--- config.mk ---
export PLATFORM = asap7
export DESIGN_NAME = booth_op_sequencer
export DESIGN_NICKNAME = d
export VERILOG_FILES = /design/src/rtl/booth_op_sequencer.sv
export SDC_FILE = /design/constraint.sdc
export NUM_CORES = 1
export LEC_CHECK = 0
export BUFFER_PORTS_ARGS = -buffer_cell BUFx2_ASAP7_75t_R
export CORE_MARGIN = 3
export CORE_UTILIZATION = 55
export CORNER = TC
export DETAILED_ROUTE_END_ITERATION = 12
export GPL_TIMING_DRIVEN = 0
export PLACE_DENSITY = 0.8
export SKIP_CTS_REPAIR_TIMING = 1
export SYNTH_ARGS = -nofsm -noshare
export SYNTH_HDL_FRONTEND = slang
export SYNTH_SLANG_ARGS = --single-unit
--- constraint.sdc ---
# times in ps, capacitances in fF
create_clock -name clk -period 303 [get_ports clk]
set_input_delay 15.15 -clock clk [delete_from_list [all_inputs] [get_ports clk]]
set_output_delay 15.15 -clock clk [all_outputs]
set_load 5 [all_outputs]
--- src/rtl/booth_op_sequencer.sv ---
// Feeds operand pairs from a small FIFO into an iterative Booth multiplier core and captures its product.
// Optional running accumulator of captured products: define BOOTH_SEQ_ACC_EN.
module booth_op_sequencer #(
    parameter int ITER       = 4,
    parameter int FIFO_DEPTH = 2
) (
    input  logic        clk,
    input  logic        rst,
    input  logic        in_valid,
    output logic        in_ready,
    input  logic [3:0]  in_mr,
    input  logic [3:0]  in_md,
    output logic        mul_load,
    output logic [3:0]  mul_mr,
    output logic [3:0]  mul_md,
    input  logic [7:0]  mul_out,
    output logic        res_valid,
    input  logic        res_ready,
    output logic [7:0]  res_prod,
`ifdef BOOTH_SEQ_ACC_EN
    input  logic        acc_clr,
    output logic [11:0] acc_out,
`endif
    output logic        busy
);

    localparam int PTR_W = (FIFO_DEPTH > 1) ? $clog2(FIFO_DEPTH) : 1;
    localparam int CNT_W = PTR_W + 1;
    localparam int ITW   = $clog2(ITER + 1);

    localparam logic [1:0] IDLE = 2'd0;
    localparam logic [1:0] LOAD = 2'd1;
    localparam logic [1:0] RUN  = 2'd2;
    localparam logic [1:0] CAPT = 2'd3;

    logic [1:0]       state;
    logic [ITW-1:0]   iter_cnt;

    logic [7:0]       fifo_mem [FIFO_DEPTH];
    logic [PTR_W-1:0] wr_ptr;
    logic [PTR_W-1:0] rd_ptr;
    logic [CNT_W-1:0] fifo_count;
    logic             fifo_full;
    logic             fifo_empty;
    logic [7:0]       fifo_head;
    logic             push;
    logic             pop;

    assign fifo_full  = (fifo_count == CNT_W'(FIFO_DEPTH));
    assign fifo_empty = (fifo_count == '0);
    assign fifo_head  = fifo_mem[rd_ptr];

    // in_ready depends only on registered occupancy, never on in_valid.
    assign in_ready = ~fifo_full;
    assign push     = in_valid & ~fifo_full;
    assign pop      = (state == IDLE) & ~fifo_empty & (~res_valid | res_ready);

    assign mul_load = (state == IDLE) | (state == LOAD);
    assign busy     = (state != IDLE);

    always_ff @(posedge clk) begin
        if (push) begin
            fifo_mem[wr_ptr] <= {in_mr, in_md};
        end
    end

    // Pointers wrap naturally because the depth is a power of two.
    always_ff @(posedge clk or posedge rst) begin
        if (rst) begin
            wr_ptr     <= '0;
            rd_ptr     <= '0;
            fifo_count <= '0;
        end else begin
            if (push) begin
                wr_ptr <= wr_ptr + PTR_W'(1);
            end
            if (pop) begin
                rd_ptr <= rd_ptr + PTR_W'(1);
            end
            case ({push, pop})
                2'b10:   fifo_count <= fifo_count + CNT_W'(1);
                2'b01:   fifo_count <= fifo_count - CNT_W'(1);
                default: fifo_count <= fifo_count;
            endcase
        end
    end

    always_ff @(posedge clk or posedge rst) begin
        if (rst) begin
            state    <= IDLE;
            iter_cnt <= '0;
            mul_mr   <= '0;
            mul_md   <= '0;
        end else begin
            case (state)
                IDLE: begin
                    if (pop) begin
                        state            <= LOAD;
                        {mul_mr, mul_md} <= fifo_head;
                    end
                end
                LOAD: begin
                    state    <= RUN;
                    iter_cnt <= '0;
                end
                RUN: begin
                    if (iter_cnt == ITW'(ITER - 1)) begin
                        state <= CAPT;
                    end else begin
                        iter_cnt <= iter_cnt + ITW'(1);
                    end
                end
                CAPT: begin
                    state <= IDLE;
                end
                default: begin
                    state <= IDLE;
                end
            endcase
        end
    end

    // A capture always wins over a same-cycle consumer handshake.
    always_ff @(posedge clk or posedge rst) begin
        if (rst) begin
            res_valid <= 1'b0;
            res_prod  <= '0;
        end else if (state == CAPT) begin
            res_valid <= 1'b1;
            res_prod  <= mul_out;
        end else if (res_valid && res_ready) begin
            res_valid <= 1'b0;
        end
    end

`ifdef BOOTH_SEQ_ACC_EN
    logic [11:0] prod_ext;

    assign prod_ext = {{4{mul_out[7]}}, mul_out};

    always_ff @(posedge clk or posedge rst) begin
        if (rst) begin
            acc_out <= '0;
        end else if (state == CAPT) begin
            acc_out <= acc_clr ? prod_ext : (acc_out + prod_ext);
        end else if (acc_clr) begin
            acc_out <= '0;
        end
    end
`endif

endmodule

### Word level (Yosys, flattened, before mapping)

Memories as Yosys holds them, arrays and structs flattened. A register that Yosys moved wholly into a read port is not among the register bits.
Cells that the tools add are included.

| cells by class | value |
|---|---|
| add/subtract/negate cells | 5 |
| equal/unequal tests | 10 |
| mux-type cells | 10 |
| bitwise operators | 8 |
| reduce and logical (&&, ||, !) cells | 10 |

Operator list:

| cell | count |
|---|---|
| $eq A2 B2 Y1 const B | 4 |
| $pmux W2 S4 | 1 |
| $reduce_bool A2 Y1 | 4 |
| $ne A2 B2 Y1 const B | 3 |
| $pmux W3 S2 | 1 |
| $reduce_and A2 Y1 | 3 |
| $eq A2 B1 Y1 const B | 2 |
| $logic_not A2 Y1 | 2 |
| $mux W1 | 4 |
| $mux W2 | 2 |
| $pmux W2 S2 | 1 |
| $add A3 B1 Y3 const B | 1 |
| $and A1 B1 Y1 | 3 |
| $eq A3 B2 Y1 const B | 1 |
| $mux W3 | 1 |
| $not A1 Y1 | 3 |
| $add A1 B1 Y1 const B | 2 |
| $add A2 B1 Y2 const B | 1 |
| $or A1 B1 Y1 | 2 |
| $sub A2 B1 Y2 const B | 1 |
| $logic_and A1 B1 Y1 | 1 |

| word-level totals | value |
|---|---|
| register bits after elaboration | 18 |
| memory bits (writable) | 16 |
| input port bits | 20 |
| output and inout bits | 20 |
| word-level logic and storage cells | 51 |
| memories | 1 |

Memory list:

| memory | depth | width | rd ports | clocked after memory_dff | wr ports | RTL line | RTL |
|---|---|---|---|---|---|---|---|
| fifo_mem | 2 | 8 | 1 | 1 | 1 | 39 | `logic [7:0] fifo_mem [FIFO_DEPTH];` |

### Depth between registers and ports, before layout

Gate-level depths: netlist of the first run.

| depth | value |
|---|---|
| depth after elaboration | 6 |
| mapped depth | 7 |
| gate-level depth less buffers | 4 |

### Least setup slack after synthesis of the first run

Ideal clock, no wire load.

| timing path | value |
|---|---|
| path kind | register to register |
| start | register state[1] |
| end | register mul_md[0] |
| library setup time | 8.6 ps |
| arrival time | 244.5 ps |
| data required time | 294.4 ps |
| slack | 49.9 ps |
| stages on the path, launching flop included | 5 |
| buffers on the path | 0 |
| clock period less this slack | 253.1 ps |
| cell sequence | DFFASRHQNx1 -> OA211x2 -> AND2x4 -> OA211x2 -> AO21x2 |

| between the ends | value |
|---|---|
| word-level cells in the longest chain between the ends | 4 |

RTL lines:

| element | RTL line | RTL |
|---|---|---|
| from (decl) | 36 | `logic [1:0] state;` |
| from (signal assigned) | 90 | `state <= IDLE;` |
| from (signal assigned) | 98 | `state <= LOAD;` |
| from (signal assigned) | 103 | `state <= RUN;` |
| $logic_not A2 Y1 (*) | 56, 95 |  |
| $and A1 B1 Y1 (2 in series) | 56 | `assign pop = (state == IDLE) & ~fifo_empty & (~res_valid \| res_ready);` |
| $reduce_and A2 Y1 (no source line) (*) | -- |  |
| to (signal assigned) | 99 | `{mul_mr, mul_md} <= fifo_head;` |
| to (decl) | 15 | `output logic [3:0] mul_md,` |

Every way passes the cells marked *; elsewhere a longest branch is shown, timed or not.
A chain may end at the register's enable or synchronous reset.

### Final worst setup path of the first run

| timing path | value |
|---|---|
| start | register state[1] |
| end | register res_prod[0] |

| between the ends | value |
|---|---|
| word-level cells in the longest chain between the ends | 1 |

RTL lines:

| element | RTL line | RTL |
|---|---|---|
| $eq A2 B2 Y1 | 128 | `end else if (state == CAPT) begin` |
| to (signal assigned) | 130 | `res_prod <= mul_out;` |
| to (decl) | 19 | `output logic [7:0] res_prod,` |

No other way between the ends.

==> metrics.txt, run 1 <==
# TYPE chip_impl_metric gauge
chip_impl_info{name="grt.busiest_layer",value="M2"} 1
chip_impl_metric{name="fill_cells",unit=""} 259
chip_impl_metric{name="clkPwrFrac",unit="%"} 8.4
chip_impl_metric{name="post_drt_wl_per_cell",unit="um"} 1.67
chip_impl_info{name="run_status",value="finished clean"} 1
chip_impl_metric{name="ir_drop",unit="V"} 0.00501
chip_impl_metric{name="grt_max_degree",unit=""} 27
chip_impl_info{name="cp-startpoint",value="state[1]$_DFFE_PP0P_"} 1
chip_impl_metric{name="powerDensity",unit="mW/mm2"} 25400
chip_impl_metric{name="synth.cell_area",unit="um2"} 27.3
chip_impl_metric{name="report.final.setup_viol",unit=""} 0
chip_impl_info{name="crit_path_start_kind",value="register"} 1
chip_impl_metric{name="grtUsagem3",unit="%"} 6.76
chip_impl_metric{name="num_rows",unit=""} 25
chip_impl_metric{name="detail_route.vias_per_cell",unit=""} 5.48
chip_impl_metric{name="route.vias.total",unit=""} 1885
chip_impl_metric{name="path_max_fanout",unit=""} 10
chip_impl_metric{name="post-place-ws",unit="ps"} 57.5
chip_impl_metric{name="tritoncts.num_buffers",unit=""} 5
chip_impl_metric{name="cp_data_arrival_time",unit="ps"} 291
chip_impl_metric{name="max_cap_violations",unit=""} 0
chip_impl_info{name="timing.setup.critical_path_class",value="register to register"} 1
chip_impl_metric{name="worst_setup_hold_path_clk_slew",unit="ps"} 38
chip_impl_metric{name="cts_buffer_depth",unit=""} 2
chip_impl_metric{name="detail_route.wirelength",unit="um"} 574
chip_impl_metric{name="layout_min_cycle_time",unit="ps"} 252
chip_impl_metric{name="grt_first_pass_wirelength",unit="um"} 816
chip_impl_metric{name="sequential_cell_area",unit="um2"} 14.5
chip_impl_info{name="worst_r2r_startpoint",value="state[1]$_DFFE_PP0P_"} 1
chip_impl_metric{name="finalHoldWorstSlack",unit="ps"} 9.67
chip_impl_metric{name="count_of_antenna_violating_nets_left_after_detailed_routing",unit=""} 0
chip_impl_metric{name="power_frac_seq",unit="%"} 39.3
chip_impl_metric{name="antennaDiodeCount",unit=""} 0
chip_impl_metric{name="final_critical_path_setup_slack",unit="ps"} 51.0
chip_impl_metric{name="netlist_instances",unit=""} 187
chip_impl_info{name="cts_tree",value="built"} 1
chip_impl_metric{name="switching_share",unit="%"} 39.4
chip_impl_metric{name="detailedPlacementHpwl",unit="um"} 405
chip_impl_metric{name="timing.slew.headroom",unit="%"} 33.1
chip_impl_metric{name="synth_cell_type_count",unit=""} 23
chip_impl_info{name="yosys-top-cells-area",value="DFFASRHQNx1_ASAP7_75t_R, DFFHQNx1_ASAP7_75t_R, NAND2x1_ASAP7_75t_R, OA21x2_ASAP7_75t_R, OA211x2_ASAP7_75t_R"} 1
chip_impl_info{name="timing.rr.end",value="res_prod[0]$_DFFE_PP0P_"} 1
chip_impl_metric{name="seq_area_frac_synth",unit="%"} 53.1
chip_impl_metric{name="synthesis.yosys.warnings",unit=""} 1
chip_impl_metric{name="achievable-frequency",unit="MHz"} 3970
chip_impl_metric{name="die_footprint",unit="um2"} 170
chip_impl_metric{name="die_height",unit="um"} 13.1
chip_impl_metric{name="numClockSinks",unit=""} 42
chip_impl_metric{name="core",unit="um2"} 47.4
chip_impl_metric{name="comb_power_share",unit="%"} 52.3
chip_impl_metric{name="globalRoutem4Util",unit="%"} 2.68
chip_impl_metric{name="stdcell_count",unit=""} 344
chip_impl_info{name="postSynth.topFlopCell",value="DFFASRHQNx1_ASAP7_75t_R"} 1
chip_impl_info{name="synth_top_cell_by_area",value="DFFASRHQNx1_ASAP7_75t_R"} 1
chip_impl_metric{name="globalRoute.totalOverflow",unit=""} 0
chip_impl_metric{name="regToRegSetupSlack",unit="ps"} 51
chip_impl_metric{name="syn2layout_area_growth",unit="%"} 31.3
chip_impl_info{name="endpoint_kind",value="register"} 1
chip_impl_metric{name="drt_drc_violations_left",unit=""} 0
chip_impl_metric{name="synthesis.area_per_instance",unit="um2"} 0.146
chip_impl_metric{name="maximum_level_of_the_cts_h_tree",unit=""} 2
chip_impl_metric{name="start_util",unit="%"} 57.7
chip_impl_metric{name="routabilityCongestion",unit=""} 0.516
chip_impl_metric{name="skew",unit="ps"} 5.30
chip_impl_info{name="clock-root-buffer",value="BUFx2_ASAP7_75t_R"} 1
chip_impl_metric{name="first_global_vias",unit=""} 1655
chip_impl_metric{name="final_nets",unit=""} 313
chip_impl_metric{name="worst_slew_pin_slew",unit="ps"} 214
chip_impl_metric{name="portBuffers",unit=""} 39
chip_impl_metric{name="die_w",unit="um"} 13.1
chip_impl_metric{name="ios",unit=""} 40
chip_impl_info{name="grt_setup_unrepaired",value="no"} 1
chip_impl_metric{name="drt_pre_antenna_iters",unit=""} 2
chip_impl_metric{name="internal_cell_power",unit="uW"} 552
chip_impl_info{name="holdCritPathClass",value="input port to async pin"} 1
chip_impl_metric{name="drv_slew",unit=""} 0
chip_impl_metric{name="finalCritPeriodShare",unit="%"} 83.2
chip_impl_metric{name="drive_above_1_share",unit="%"} 45.9
chip_impl_metric{name="ys_async_sr_fraction",unit="%"} 61.9
chip_impl_metric{name="r2r_cells",unit=""} 5
chip_impl_metric{name="detail_route.iter0.violations",unit=""} 25
chip_impl_metric{name="synth_top_area_share",unit="%"} 36.1
chip_impl_metric{name="grt_use_total",unit="%"} 3.82
chip_impl_metric{name="final_report_hold_violation_count",unit=""} 0
chip_impl_metric{name="worstPathRequired",unit="ps"} 342
chip_impl_metric{name="multiInputGateArea",unit="um2"} 10.5
chip_impl_metric{name="worst_skew_pair.late_latency",unit="ps"} 55
chip_impl_metric{name="synth-seq-cells",unit=""} 42
chip_impl_metric{name="power.net_switching",unit="uW"} 359
chip_impl_metric{name="leakagePower",unit="uW"} 0.0249
chip_impl_metric{name="place_inst",unit=""} 301
chip_impl_metric{name="use_m2",unit="%"} 7.67
chip_impl_metric{name="post-route-util",unit="%"} 75.7
chip_impl_metric{name="setup_tns",unit="ps"} 0
flip-flops by register name, summed over array words and instances, names as in the netlist:
| name | flops |
|---|---|
| iter_cnt | 3 |
| res_valid | 1 |
| mul_md | 4 |
| rd_ptr | 1 |
| mul_mr | 4 |
| fifo_mem | 16 |
| wr_ptr | 1 |
| state | 2 |
| res_prod | 8 |
| fifo_count | 2 |
power by group through the flow:
stage / logic, uW / registers (uW) / clock network, uW
floorplan: 383 / 362 / 0
global placement: 464 / 363 / 0
detailed placement: 470 / 365 / 0
CTS: 470 / 358 / 77.6
global route: 500 / 363 / 83.2
finish: 476 / 358 / 77.0
cell usage in the layout, fill, tap and decap left out, types with 2 or more instances in the layout:
cell type	count
BUFx2_ASAP7_75t_R	80
BUFx3_ASAP7_75t_R	3
INVx2_ASAP7_75t_R	2
OR2x4_ASAP7_75t_R	2
AND3x1_ASAP7_75t_R	2
BUFx6f_ASAP7_75t_R	3
AO21x2_ASAP7_75t_R	9
NAND2x1_ASAP7_75t_R	31
DFFHQNx1_ASAP7_75t_R	16
OAI21x1_ASAP7_75t_R	4
INVx1_ASAP7_75t_R	32
NOR2x1_ASAP7_75t_R	9
OA21x2_ASAP7_75t_R	16
DFFASRHQNx1_ASAP7_75t_R	26
TIEHIx1_ASAP7_75t_R	26
OA211x2_ASAP7_75t_R	13
XNOR2x2_ASAP7_75t_R	2
AO21x1_ASAP7_75t_R	11
critical path, cell delays in order, from the launching register on:
cell                     delay, ps
DFFASRHQNx1_ASAP7_75t_R         91
OR2x4_ASAP7_75t_R               43
BUFx3_ASAP7_75t_R               28
BUFx3_ASAP7_75t_R               33
NAND2x1_ASAP7_75t_R             15
OA21x2_ASAP7_75t_R              24
kinds of logic (layout without fill, tap and decap cells):
kind of cell,count (synthesis),count (layout),synth area share (%)
AOI/OAI and AO/OA,55,55,21.6
xor gates and xnor gates,3,3,1.76
buffers and inverters,40,122,8.21
DFF,42,42,53.1
other,1,26,0.160
and+or+nand+nor,46,46,15.1
cell type report:
type | instances | area share, %
repair buffers | 74 | 15.0
flip-flops and latches | 42 | 40.5
clock inverters | 2 | 0.325
tie cells | 26 | 3.17
well taps | 50 | 4.06
clock buffers | 6 | 1.34
inverters | 33 | 4.10
multi-input cells | 104 | 29.3
plain buffers | 7 | 2.15
synthesized netlist by cell type (all sizes together) (2+ instances only):
cell type  instances
AND3               2
AO21              20
BUF                7
DFFASRHQN         26
DFFHQN            16
INV               33
NAND2             31
NOR2               9
OA21              16
OA211             13
OAI21              4
OR2                2
XNOR2              2
metrics by stage:
step                      instance area (um2)  total power, uW
after floorplan                          28.4              745
after global placement                   32.7              827
after detailed placement                 32.7              834
after CTS                                33.3              906
after global routing                     35.9              946
final                                    35.9              911
worst max-delay path by stage:
stage	end
after floorplan	mul_md[0]$_DFFE_PP0P_
after global placement	fifo_count[0]$_DFFE_PP0P_
after detailed placement	fifo_count[0]$_DFFE_PP0P_
after CTS	mul_md[0]$_DFFE_PP0P_
after global routing	mul_md[0]$_DFFE_PP0P_
final	res_prod[0]$_DFFE_PP0P_
routing by layer:
metal,routed length (um),vias up
M5,32,0
M3,267,95
M7,0,-
M6,0,0
M2,200,990
M4,73,22
M1,-,778
(Power assumes the default switching activity.)
==> inputs of run 2 (changes only) <==
--- a/config.mk
+++ b/config.mk
@@ -7,11 +7,11 @@
 export LEC_CHECK = 0
 export BUFFER_PORTS_ARGS = -buffer_cell BUFx2_ASAP7_75t_R
 export CORE_MARGIN = 3
-export CORE_UTILIZATION = 55
+export CORE_UTILIZATION = 50
 export CORNER = TC
 export DETAILED_ROUTE_END_ITERATION = 12
 export GPL_TIMING_DRIVEN = 0
-export PLACE_DENSITY = 0.8
+export PLACE_DENSITY = 0.77
 export SKIP_CTS_REPAIR_TIMING = 1
 export SYNTH_ARGS = -nofsm -noshare
 export SYNTH_HDL_FRONTEND = slang
==> constraint.sdc (replaced) <==
# times in ps, capacitances in fF
create_clock -name clk -period 205 [get_ports clk]
set_input_delay 10.25 -clock clk [delete_from_list [all_inputs] [get_ports clk]]
set_output_delay 10.25 -clock clk [all_outputs]
set_load 5 [all_outputs]
==> metrics.txt, run 2 (synthesis results as in run 1) <==
# TYPE chip_impl_metric gauge
chip_impl_info{name="run_status",value="complete, but fails checks"} 1
chip_impl_info{name="violations",value="negative setup slack"} 1
chip_impl_metric{name="grt_use_total",unit="%"} 3.59
chip_impl_metric{name="power_frac_seq",unit="%"} 34.9
chip_impl_metric{name="final_nets",unit=""} 337
chip_impl_info{name="most-common-layout-cells",value="BUFx2_ASAP7_75t_R, INVx1_ASAP7_75t_R, DFFASRHQNx1_ASAP7_75t_R, TIEHIx1_ASAP7_75t_R, NAND2x1_ASAP7_75t_R"} 1
chip_impl_metric{name="die_height",unit="um"} 13.4
chip_impl_metric{name="drive_above_1_share",unit="%"} 54.4
chip_impl_metric{name="die_w",unit="um"} 13.4
chip_impl_metric{name="finalHoldWorstSlack",unit="ps"} 2.42
chip_impl_info{name="crit_path_start_kind",value="register"} 1
chip_impl_metric{name="globalRoute.totalOverflow",unit=""} 0
chip_impl_metric{name="route.vias.total",unit=""} 2056
chip_impl_metric{name="die_footprint",unit="um2"} 179
chip_impl_metric{name="detailedPlacementHpwl",unit="um"} 411
chip_impl_metric{name="skew",unit="ps"} 5.99
chip_impl_metric{name="maximum_level_of_the_cts_h_tree",unit=""} 2
chip_impl_metric{name="achievable-frequency",unit="MHz"} 4330
chip_impl_metric{name="finalCritPeriodShare",unit="%"} 113
chip_impl_metric{name="ir_drop",unit="V"} 0.00781
chip_impl_metric{name="routabilityCongestion",unit=""} 0.529
chip_impl_metric{name="leakagePower",unit="uW"} 0.0314
chip_impl_metric{name="detail_route.wirelength",unit="um"} 628
chip_impl_metric{name="drt_pre_antenna_iters",unit=""} 2
chip_impl_metric{name="grt_max_degree",unit=""} 27
chip_impl_metric{name="powerDensity",unit="mW/mm2"} 38200
chip_impl_info{name="timing.setup.critical_path_class",value="register to register"} 1
chip_impl_metric{name="clkPwrFrac",unit="%"} 7.8
chip_impl_metric{name="ios",unit=""} 40
chip_impl_metric{name="r2r_cells",unit=""} 4
chip_impl_metric{name="final_report_hold_violation_count",unit=""} 0
chip_impl_metric{name="count_of_antenna_violating_nets_left_after_detailed_routing",unit=""} 0
chip_impl_metric{name="detail_route.vias_per_cell",unit=""} 5.56
chip_impl_metric{name="largest_register_ff_count",unit=""} 16
chip_impl_metric{name="internal_cell_power",unit="uW"} 933
chip_impl_metric{name="layout_min_cycle_time",unit="ps"} 231
chip_impl_metric{name="tritoncts.num_buffers",unit=""} 5
chip_impl_metric{name="drt_drc_violations_left",unit=""} 0
chip_impl_info{name="most_common_cell_after_layout_fill_and_taps_aside",value="BUFx2_ASAP7_75t_R"} 1
chip_impl_metric{name="max_cap_violations",unit=""} 0
chip_impl_metric{name="first_global_vias",unit=""} 1673
chip_impl_metric{name="worst_skew_pair.late_latency",unit="ps"} 55
chip_impl_metric{name="portBuffers",unit=""} 39
chip_impl_metric{name="switching_share",unit="%"} 38.8
chip_impl_info{name="endpoint_kind",value="register"} 1
chip_impl_metric{name="path_max_fanout",unit=""} 5
chip_impl_metric{name="final_critical_path_setup_slack",unit="ps"} -25.8
chip_impl_metric{name="comb_power_share",unit="%"} 57.3
chip_impl_info{name="cts_tree",value="built"} 1
chip_impl_metric{name="antennaDiodeCount",unit=""} 0
chip_impl_metric{name="setup_tns",unit="ps"} -366
chip_impl_metric{name="numClockSinks",unit=""} 42
chip_impl_info{name="largest_register",value="fifo_mem"} 1
chip_impl_metric{name="timing.slew.headroom",unit="%"} 31.9
chip_impl_metric{name="cts_buffer_depth",unit=""} 2
chip_impl_info{name="largest_regs",value="fifo_mem x16, res_prod x8"} 1
chip_impl_metric{name="worst_slew_pin_slew",unit="ps"} 218
chip_impl_metric{name="grt_first_pass_wirelength",unit="um"} 807
chip_impl_info{name="grt_setup_unrepaired",value="yes"} 1
chip_impl_metric{name="power.net_switching",unit="uW"} 593
chip_impl_metric{name="num_rows",unit=""} 26
chip_impl_metric{name="core",unit="um2"} 51.6
chip_impl_metric{name="report.final.setup_viol",unit=""} 29
chip_impl_metric{name="post_drt_wl_per_cell",unit="um"} 1.70
chip_impl_metric{name="start_util",unit="%"} 53.0
chip_impl_metric{name="worstPathRequired",unit="ps"} 257
chip_impl_metric{name="syn2layout_area_growth",unit="%"} 46.2
chip_impl_info{name="holdCritPathClass",value="input port to async pin"} 1
chip_impl_metric{name="detail_route.iter0.violations",unit=""} 21
chip_impl_metric{name="drv_slew",unit=""} 0
chip_impl_metric{name="cp_data_arrival_time",unit="ps"} 283
chip_impl_info{name="clock-root-buffer",value="BUFx2_ASAP7_75t_R"} 1
chip_impl_metric{name="worst_setup_hold_path_clk_slew",unit="ps"} 40
-- run 2: cell type report --
class / instances / area (um2)
Sequential cell: 42 / 14.5
Fill cell: 245 / 11.6
Clock inverter: 2 / 0.146
Tap cell: 52 / 1.52
Inverter: 33 / 1.52
Tie cell: 26 / 1.14
Clock buffer: 6 / 0.481
Buffer: 6 / 1.04
Multi-Input combinational cell: 105 / 11.5
Timing Repair Buffer: 98 / 8.12
-- run 2: power by group through the flow --
stage                     combinational (uW)  clock [uW]  sequential, uW
after detailed placement                 695           0             540
final                                    875         119             533
after global routing                     912         127             542
after CTS                                696         119             530
after global placement                   688           0             537
after floorplan                          568           0             536
-- run 2: path summary, 6_finish.rpt --
path                                       startpoint                  endpoint  slack (ps)
worst min register to register  res_valid$_DFFE_PP0P_     res_valid$_DFFE_PP0P_          62
max in group asynchronous                         rst     mul_md[2]$_DFFE_PP0P_         162
worst max-delay path             state[1]$_DFFE_PP0P_     mul_md[2]$_DFFE_PP0P_         -26
min in group clk                             in_md[2]  fifo_mem[0][2]$_DFFE_PP_           4
worst max register to register   state[1]$_DFFE_PP0P_     mul_md[2]$_DFFE_PP0P_         -26
worst min-delay path                              rst   iter_cnt[0]$_DFFE_PP0P_           2
-- run 2: critical path: stages (launching register included) --
cell and delay (ps):
DFFASRHQNx1_ASAP7_75t_R 82, OA211x2_ASAP7_75t_R 57, AND2x4_ASAP7_75t_R 26, OA211x2_ASAP7_75t_R 35, AO21x2_ASAP7_75t_R 25
-- run 2: through the flow --
stage / area [um2] / instances / utilization, % / worst slack (ps) / power (uW)
final: 40.0 / 370 / 77.5 / -25.8 / 1530
after global routing: 40.0 / 370 / 77.5 / -30.6 / 1580
after CTS: 33.5 / 311 / 65.0 / -47.3 / 1340
after detailed placement: 32.9 / 303 / 63.7 / -37.8 / 1230
after global placement: 32.9 / 303 / 63.7 / -36.2 / 1230
after floorplan: 28.5 / 212 / - / -46.4 / 1100
-- run 2: routing by layer --
metal	track usage, %	share of wire, %	up-vias	wire [um]
M2	7.05	36	1121	224
M3	6.29	49	88	310
M4	2.98	12	20	73
M5	1.41	3.0	0	19
M6	0	0	0	0
M7	0	0	-	0
M1	-	-	827	-
